File: src/rtl/ahb_apb_bridge_mp.sv
// AHB-to-APB3 bridge for NUM_SLAVES equal-size regions above BASE_ADDR.
// Define ERR_RESP_EN to map PSLVERR and decode misses onto the two-cycle AHB ERROR response.
module ahb_apb_bridge_mp #(
  parameter int                ADDR_W      = 32,
  parameter int                DATA_W      = 32,
  parameter int                NUM_SLAVES  = 4,
  parameter logic [ADDR_W-1:0] BASE_ADDR   = 32'h8000_0000,
  parameter int                REGION_BITS = 12
) (
  input  logic                  Hclk,
  input  logic                  Hreset,
  input  logic                  Hwrite,
  input  logic                  Hreadyin,
  input  logic [1:0]            Htrans,
  input  logic [ADDR_W-1:0]     Haddr,
  input  logic [DATA_W-1:0]     Hwdata,
  output logic [DATA_W-1:0]     Hrdata,
  output logic                  Hreadyout,
  output logic                  Hresp,
  input  logic [DATA_W-1:0]     Prdata,
  input  logic                  Pready,
  input  logic                  Pslverr,
  output logic [NUM_SLAVES-1:0] Pselx,
  output logic                  Penable,
  output logic                  Pwrite,
  output logic [ADDR_W-1:0]     Paddr,
  output logic [DATA_W-1:0]     Pwdata
);

  localparam int SLOT_W = (NUM_SLAVES > 1) ? $clog2(NUM_SLAVES) : 1;
  localparam logic [ADDR_W:0] SPAN = (ADDR_W+1)'(NUM_SLAVES) << REGION_BITS;

  localparam logic [2:0] ST_IDLE   = 3'd0;
  localparam logic [2:0] ST_WWAIT  = 3'd1;
  localparam logic [2:0] ST_SETUP  = 3'd2;
  localparam logic [2:0] ST_ACCESS = 3'd3;
`ifdef ERR_RESP_EN
  localparam logic [2:0] ST_ERR1   = 3'd4;
  localparam logic [2:0] ST_ERR2   = 3'd5;
`endif

  logic [2:0]            state;
  logic [SLOT_W-1:0]     slot;
  logic [SLOT_W-1:0]     slot_dec;
  logic [NUM_SLAVES-1:0] slot_sel;
  logic [ADDR_W-1:0]     offset;
  logic                  valid;
  logic                  hit;
  logic                  sample;
  logic                  accept;

  // The region compare is done on the offset so a top region touching the end of
  // the address space still decodes correctly.
  assign valid    = Hreadyin & Htrans[1];
  assign offset   = Haddr - BASE_ADDR;
  assign hit      = (Haddr >= BASE_ADDR) && ({1'b0, offset} < SPAN);
  assign slot_dec = SLOT_W'(offset >> REGION_BITS);
  assign slot_sel = NUM_SLAVES'(1) << slot;

`ifdef ERR_RESP_EN
  assign sample = (state == ST_IDLE) || (state == ST_ERR2);
`else
  assign sample = (state == ST_IDLE);
`endif
  assign accept = sample & valid & hit;

`ifdef ERR_RESP_EN
  logic unused_inputs;
  assign unused_inputs = Htrans[0];
`else
  logic unused_inputs;
  assign unused_inputs = Htrans[0] ^ Pslverr;
`endif

  // A new address accepted in IDLE/ERR2 overrides the default return to IDLE.
  always_ff @(posedge Hclk) begin
    if (Hreset) begin
      state  <= ST_IDLE;
      slot   <= '0;
      Paddr  <= '0;
      Pwrite <= 1'b0;
      Pwdata <= '0;
      Hrdata <= '0;
    end else begin
      case (state)
        ST_WWAIT: begin
          Pwdata <= Hwdata;
          state  <= ST_SETUP;
        end
        ST_SETUP: state <= ST_ACCESS;
        ST_ACCESS: begin
          if (Pready) begin
            if (!Pwrite) Hrdata <= Prdata;
`ifdef ERR_RESP_EN
            state <= Pslverr ? ST_ERR1 : ST_IDLE;
`else
            state <= ST_IDLE;
`endif
          end
        end
`ifdef ERR_RESP_EN
        ST_ERR1: state <= ST_ERR2;
`endif
        default: state <= ST_IDLE;
      endcase

      if (accept) begin
        Paddr  <= Haddr;
        Pwrite <= Hwrite;
        slot   <= slot_dec;
        state  <= Hwrite ? ST_WWAIT : ST_SETUP;
      end
`ifdef ERR_RESP_EN
      else if (sample && valid && !hit) begin
        state <= ST_ERR1;
      end
`endif
    end
  end

  always_comb begin
    Pselx     = '0;
    Penable   = 1'b0;
    Hreadyout = 1'b0;
    Hresp     = 1'b0;
    case (state)
      ST_IDLE:   Hreadyout = 1'b1;
      ST_SETUP:  Pselx = slot_sel;
      ST_ACCESS: begin
        Pselx   = slot_sel;
        Penable = 1'b1;
      end
`ifdef ERR_RESP_EN
      ST_ERR1:   Hresp = 1'b1;
      ST_ERR2: begin
        Hreadyout = 1'b1;
        Hresp     = 1'b1;
      end
`endif
      default: ;
    endcase
  end

  always @(posedge Hclk) begin
    if (!Hreset) begin
      a_psel_onehot: assert ($onehot0(Pselx));
      a_penable_sel: assert (!Penable || (Pselx != '0));
    end
  end

endmodule

File: config.mk
export PLATFORM = ihp-sg13g2
export DESIGN_NAME = ahb_apb_bridge_mp
export DESIGN_NICKNAME = d
export VERILOG_FILES = /design/src/rtl/ahb_apb_bridge_mp.sv
export SDC_FILE = /design/constraint.sdc
export NUM_CORES = 1
export LEC_CHECK = 0
export ABC_AREA = 1
export BUFFER_PORTS_ARGS = -buffer_cell sg13g2_buf_1
export CORE_ASPECT_RATIO = 0.75
export CORE_MARGIN = 18
export CORE_UTILIZATION = 45
export CTS_BUF_LIST = sg13g2_buf_2 sg13g2_buf_4 sg13g2_buf_8
export DETAILED_ROUTE_END_ITERATION = 8
export GPL_ROUTABILITY_DRIVEN = 0
export GPL_TIMING_DRIVEN = 1
export MAX_ROUTING_LAYER = Metal4
export PLACE_DENSITY = 0.77
export SYNTH_ARGS = -nofsm -noshare
export SYNTH_HDL_FRONTEND = slang
export SYNTH_SLANG_ARGS = --single-unit
File: constraint.sdc
create_clock -name Hclk -period 1.2 [get_ports Hclk]
set_input_delay 0.18 -clock Hclk [delete_from_list [all_inputs] [get_ports Hclk]]
set_output_delay 0.18 -clock Hclk [all_outputs]
set_load 0.02 [all_outputs]
==> reports/results.ini, run 1 <==
[run_status]
status = finished, violations left
violations = fanout limit

[job]
maxCapViolCount = 0

[timing]
drv_fanout = 1
tns_ns = 0
rsz0062_at_grt = false
finalClockSkew_ns = 0.00414
timing.final.crit_share = 0.922
setup_viol = 0
fin_crit_ns = 1.11
maxSlewViolCount = 0
slew_headroom = 0.936
whs_ns = 0.104
worstMarginPinSlew_ns = 0.160
hold_violations = 0
max_freq_mhz = 904

[synthesis]
yosysTopAreaCellShare = 0.617
yosys_warnings = 1
synth.ff_latch_count = 99
synth_area_leaders = dfrbpq_1 62%, a21oi_1 9.1%, o21ai_1 7.4%, inv_1 6.4%, and3_1 2.7%
synth.largest_area_cell = dfrbpq_1
postSynthAreaPerCell_um2 = 16.7
yosysUniqueCellTypes = 19
synth.cell_area_um2 = 7860
synth_seq_area_share = 0.617
synthCells = 472

[detailed_routing]
wl_metal3_mm = 8.71
drc = 0
metal4WireLength_um = 68
final_antenna_net_count = 0
dr.first_iter.drc_count = 177
post_drt_wl_per_cell_um = 21.7
drtPass1Iterations = 4
via_per_inst = 4.64
drt-metal2-wl_mm = 9.15
vias = 3846
wirelength_mm = 17.9

[clocking]
clkTransAtPathRegs_ns = 0.04
cts.sinks = 99
cts_tree = built
root_buffer = buf_8
cts_buffers = 17
clock_path_buffers = 2
insertion_delay_ns = 0.23
htreeDepth = 4

[critical_path]
required_ns = 1.31
cp_max_fo = 8
critPathArrivalTime_ns = 1.22
worstSetupEndpointType = flop
path_class = reg2reg
critPathLaunchType = flop

[power]
combPwrFrac = 0.032
switching_share = 0.146
power_density_nw_per_um2 = 612
switchingPower_mw = 0.959
ir_drop_v = 0.00508
p_int_mw = 5.61
p_clk_frac = 0.289
seq_power_share = 0.679
power_mw = 6.57
total_leakage_power_nw = 452

[min_path]
hold_class = in2reg

[die]
start_util = 0.456
core_um2 = 17300
taps = 0
rows = 30
die-height_um = 150
dieArea_um2 = 28400
fp.dieW_um = 189
io_pins = 208

[global_routing]
grt_pass1_vias = 4116
grt-ovfl-total = 0
grt_usage = 0.121
grt_pass1_wl_mm = 27.7
antenna_found_initial = 0
grt_max_degree = 17

[placement]
port-buffer-count = 204
hpwlAfterDp_mm = 15.1
dp.cells = 798

[finish]
fin_nets = 921
syn_to_final_growth_pct = 36.5
final_layout_size_suffix_gt1_frac = 0.0531
diodes = 0
fin_cells = 828

## worst max-delay path: stages, from the launching register on
cell,delay [ns]
dfrbpq_1,0.22
nor2_2,0.10
nand3_1,0.11
nor2_2,0.08
buf_2,0.12
buf_2,0.14
nand3_1,0.12
nand2_1,0.06
nor2_1,0.04
## worst paths after layout
path | start | cells after the start | to | slack (ns)
hold / removal | Hwdata[26] | 3 | Pwdata[26]$_SDFFE_PP0P_ | 0.10
setup reg to reg | state[1]$_SDFFE_PP0P_ | 8 | Paddr[7]$_SDFFE_PP0P_ | 0.09
hold reg to reg | Paddr[22]$_SDFFE_PP0P_ | 1 | Paddr[22]$_SDFFE_PP0P_ | 0.28
setup / recovery | state[1]$_SDFFE_PP0P_ | 8 | Paddr[7]$_SDFFE_PP0P_ | 0.09
## cell type report
type | instances | area, µm²
Clock inverter | 13 | 70.8
Multi-Input combinational cell | 247 | 2220
Clock buffer | 17 | 401
Timing Repair Buffer | 260 | 1970
Fill cell | 929 | 6530
Inverter | 92 | 501
Tie cell | 100 | 726
Sequential cell | 99 | 4850
## synthesized netlist by cell type, drive strengths merged
master  instances
and3           17
buf            32
nand2          29
nand3          18
nor3            4
a21o            1
dfrbpq         99
tiehi           1
nor2b           2
nor2           33
o21ai          64
a21oi          79
inv            92
tielo           1
## logic make-up (layout without fill, tap and decap cells)
logic type	count (synthesis)	in the layout	synth area share
AOI/OAI and AO/OA	144	144	0.167
buffers and inverters	124	382	0.0995
and+or+nand+nor	103	103	0.115
DFF	99	99	0.617
other	2	100	0.00185
## cells in the final DEF, fill, tap and decap left out
master	count
a21o_1	1
a21oi_1	79
and3_1	17
buf_1	239
buf_2	17
buf_4	2
buf_8	19
dfrbpq_1	99
inv_1	105
nand2_1	28
nand2_2	1
nand3_1	18
nor2_1	28
nor2_2	5
nor2b_1	2
nor3_1	4
o21ai_1	64
tiehi	99
tielo	1
## flip-flops by register name, indices dropped and copies added (netlist names)
| signal | flops |
|---|---|
| Pwrite | 1 |
| state | 2 |
| Paddr | 32 |
| Hrdata | 32 |
| Pwdata | 32 |
## through the flow
step           worst slack [ns]  cell area (µm²)  utilization
3_3_place_gp              0.117            10300        0.594
3_5_place_dp             0.0361            10300        0.594
6_report                 0.0941            10700        0.622
4_1_cts                  0.0481            10700        0.621
2_1_floorplan             0.199             8570            -
5_1_grt                  0.0255            10700        0.622
## repair_timing
item	in CTS	in global routing
setup buffers	0	0
endpoints found under the setup margin	0	8
resized for setup	0	3
hold buffers	0	0
## power by group through the flow
stage / clock network, mW / registers (mW) / logic (mW)
floorplan: 0 / 4.51 / 0.0982
global placement: 0 / 4.51 / 0.196
detailed placement: 0 / 4.51 / 0.202
CTS: 1.94 / 4.46 / 0.203
global route: 2.07 / 4.46 / 0.242
finish: 1.90 / 4.46 / 0.209
## per-layer routing
metal / vias to the layer above / global-route usage / part of all wire
Metal5: - / - / 0
Metal1: 2183 / - / -
Metal3: 22 / 0.148 / 0.49
Metal2: 1641 / 0.206 / 0.51
Metal4: 0 / 0 / 0.0038
(Power assumes the default switching activity.)
==> run 2: changes to the inputs <==
Settings changed: CORE_UTILIZATION 45 to 50, PLACE_DENSITY 0.77 to 0.84.
==> reports/results.ini, run 2 (synthesis gave the netlist of run 1 again) <==
[clocking]
cts.sinks = 99  ; unchanged
insertion_delay_ns = 0.23  ; about the same
cts-resized-gates = 0  ; unchanged
cts_tree = built
root_buffer = buf_8
cts_buffers = 17  ; unchanged
cts_setup_buffers = 0  ; unchanged
clkTransAtPathRegs_ns = 0.03  ; about the same
cts.hold.buffers_added = 0  ; unchanged
clock_path_buffers = 2  ; unchanged
htreeDepth = 4  ; unchanged

[critical_path]
required_ns = 1.30  ; about the same
r2r_cells = 6  ; -2
r2r_end = Pwdata[18]$_SDFFE_PP0P_
max_stage_delay_ns = 0.23  ; about the same
critPathArrivalTime_ns = 1.17  ; -0.05 ns
reg2reg_slack_ns = 0.13  ; +0.03 ns
critPathLaunchType = flop
cp_max_fo = 8  ; unchanged
slowest_stage = dfrbpq_1
critPathLaunch = state[0]$_SDFFE_PP0P_
path_cells = nor2b_1 -> buf_8 -> buf_1 -> buf_1 -> o21ai_1 -> a21oi_1
cp.buffers_inverters = 3  ; +1
path_class = reg2reg
crit_path_frequent_cell = buf_1
worstSetupEndpointType = flop
critical_path.top_delay_family = buffers and inverters
r2r-start = state[0]$_SDFFE_PP0P_

[power]
power_density_nw_per_um2 = 609  ; -0.46%
total_leakage_power_nw = 334  ; -26%
ir_drop_v = 0.0158  ; +210%

[finish]
final_cell_mix = 247 x buf_1, 105 x inv_1, 99 x dfrbpq_1, 99 x tiehi, 79 x a21oi_1
seqCellArea_um2 = 4850  ; unchanged
final_layout_size_suffix_gt1_frac = 0.0469  ; -0.00621
syn_to_final_growth_pct = 37.0
final_util = 0.704  ; +0.0826
n_fill_cell = 752  ; -19%
diodes = 0  ; unchanged
layout_commonest_cell = buf_1
largestRegisters = Hrdata (32), Paddr (32), Pwdata (32)
fin_nets = 924  ; +0.33%
multiInputGateArea_um2 = 2220  ; unchanged

[timing]
tns_ns = 0  ; unchanged
fin_crit_ns = 1.07  ; -0.0342 ns
rsz0062_at_grt = false
maxSlewViolCount = 0  ; unchanged
setup_viol = 0  ; unchanged
drv_fanout = 1  ; unchanged
timing.final.crit_share = 0.893  ; -0.0285
worstMarginPinSlew_ns = 0.200  ; +0.0400 ns
finalClockSkew_ns = 0.00651  ; +0.00237 ns
hold_violations = 0  ; unchanged
slew_headroom = 0.920  ; -0.0159
max_freq_mhz = 933  ; +3.2%

[detailed_routing]
final_antenna_net_count = 0  ; unchanged
vias = 4043  ; +5.1%
metal4WireLength_um = 265  ; +290%
wl_metal3_mm = 8.94  ; +2.6%
drc = 0  ; unchanged
dr.max_layer_used = Metal4
dr.first_iter.drc_count = 211  ; +19%
post_drt_wl_per_cell_um = 22.2  ; +2.7%
wirelength_mm = 18.5  ; +3.1%
via_per_inst = 4.87  ; +4.7%
drt-metal2-wl_mm = 9.28  ; +1.5%
drtPass1Iterations = 4  ; unchanged

[die]
die-height_um = 145  ; -3.9%
taps = 0  ; unchanged
io_pins = 208  ; unchanged
start_util = 0.514  ; +0.0585
dieArea_um2 = 26100  ; -7.9%
core_um2 = 15300  ; -11%
fp.dieW_um = 181  ; -4.2%
rows = 28  ; -6.7%

[global_routing]
grt-ovfl-total = 0  ; unchanged
grt_max_degree = 17  ; unchanged
grt_usage = 0.133  ; +0.0110
grt_pass1_vias = 4215  ; +2.4%
antenna_found_initial = 0  ; unchanged
grt_pass1_wl_mm = 28.6  ; +3.5%

[min_path]
hold_class = in2reg
min_from = Hwdata[22]
whs_path_depth = 3  ; unchanged
hold_path_end = Pwdata[22]$_SDFFE_PP0P_

[placement]
hpwlAfterDp_mm = 15.5  ; +2.1%
port-buffer-count = 204  ; unchanged

[run_status]
violations = fanout limit
status = finished, violations left

[job]
maxCapViolCount = 0  ; unchanged

-- run 2: routing by layer --
metal / GRT usage / up-vias
Metal5: - / -
Metal4: 0 / 0
Metal3: 0.162 / 71
Metal2: 0.227 / 1782
Metal1: - / 2190
-- run 2: worst register-to-register path: stages, from the launching register on --
cell and delay [ns]:
dfrbpq_1 0.23, nor2b_1 0.17, buf_8 0.12, buf_1 0.16, buf_1 0.13, o21ai_1 0.08, a21oi_1 0.07
-- run 2: power breakdown --
group / switching, mW / internal (mW)
Combinational: 0.136 / 0.0819
Sequential: 0.0000130 / 4.46
Clock: 0.816 / 1.07
Total: 0.952 / 5.61
-- run 2: area by class of cell --
type | count | share of cell area
timing repair buffer | 263 | 0.186
tie | 100 | 0.0674
clock buffer | 17 | 0.0372
multi-input combinational | 247 | 0.206
sequential | 99 | 0.450
clock inverter | 13 | 0.00657
inverter | 92 | 0.0465
-- run 2: worst max-delay path by stage --
stage / to / cells past startpoint / slack [ns]
after floorplan: Pwrite$_SDFFE_PP0P_ / 6 / 0.20
after global placement: Paddr[29]$_SDFFE_PP0P_ / 8 / 0.13
after detailed placement: Hrdata[2]$_SDFFE_PP0P_ / 7 / 0.08
after CTS: Hrdata[2]$_SDFFE_PP0P_ / 7 / 0.09
after global routing: Hrdata[21]$_SDFFE_PP0P_ / 7 / 0.02
final: Pwdata[18]$_SDFFE_PP0P_ / 6 / 0.13
-- run 2: stage by stage --
stage	power (mW)	hold slack (ns)	instances	instance area [µm²]	setup WS, ns
after detailed placement	4.71	0.275	801	10300	0.0849
after floorplan	4.61	0.233	570	8570	0.199
after global routing	6.77	0.0931	831	10800	0.0175
final	6.56	0.111	831	10800	0.128
after CTS	6.59	0.0914	831	10800	0.0881
after global placement	4.70	0.271	801	10300	0.132
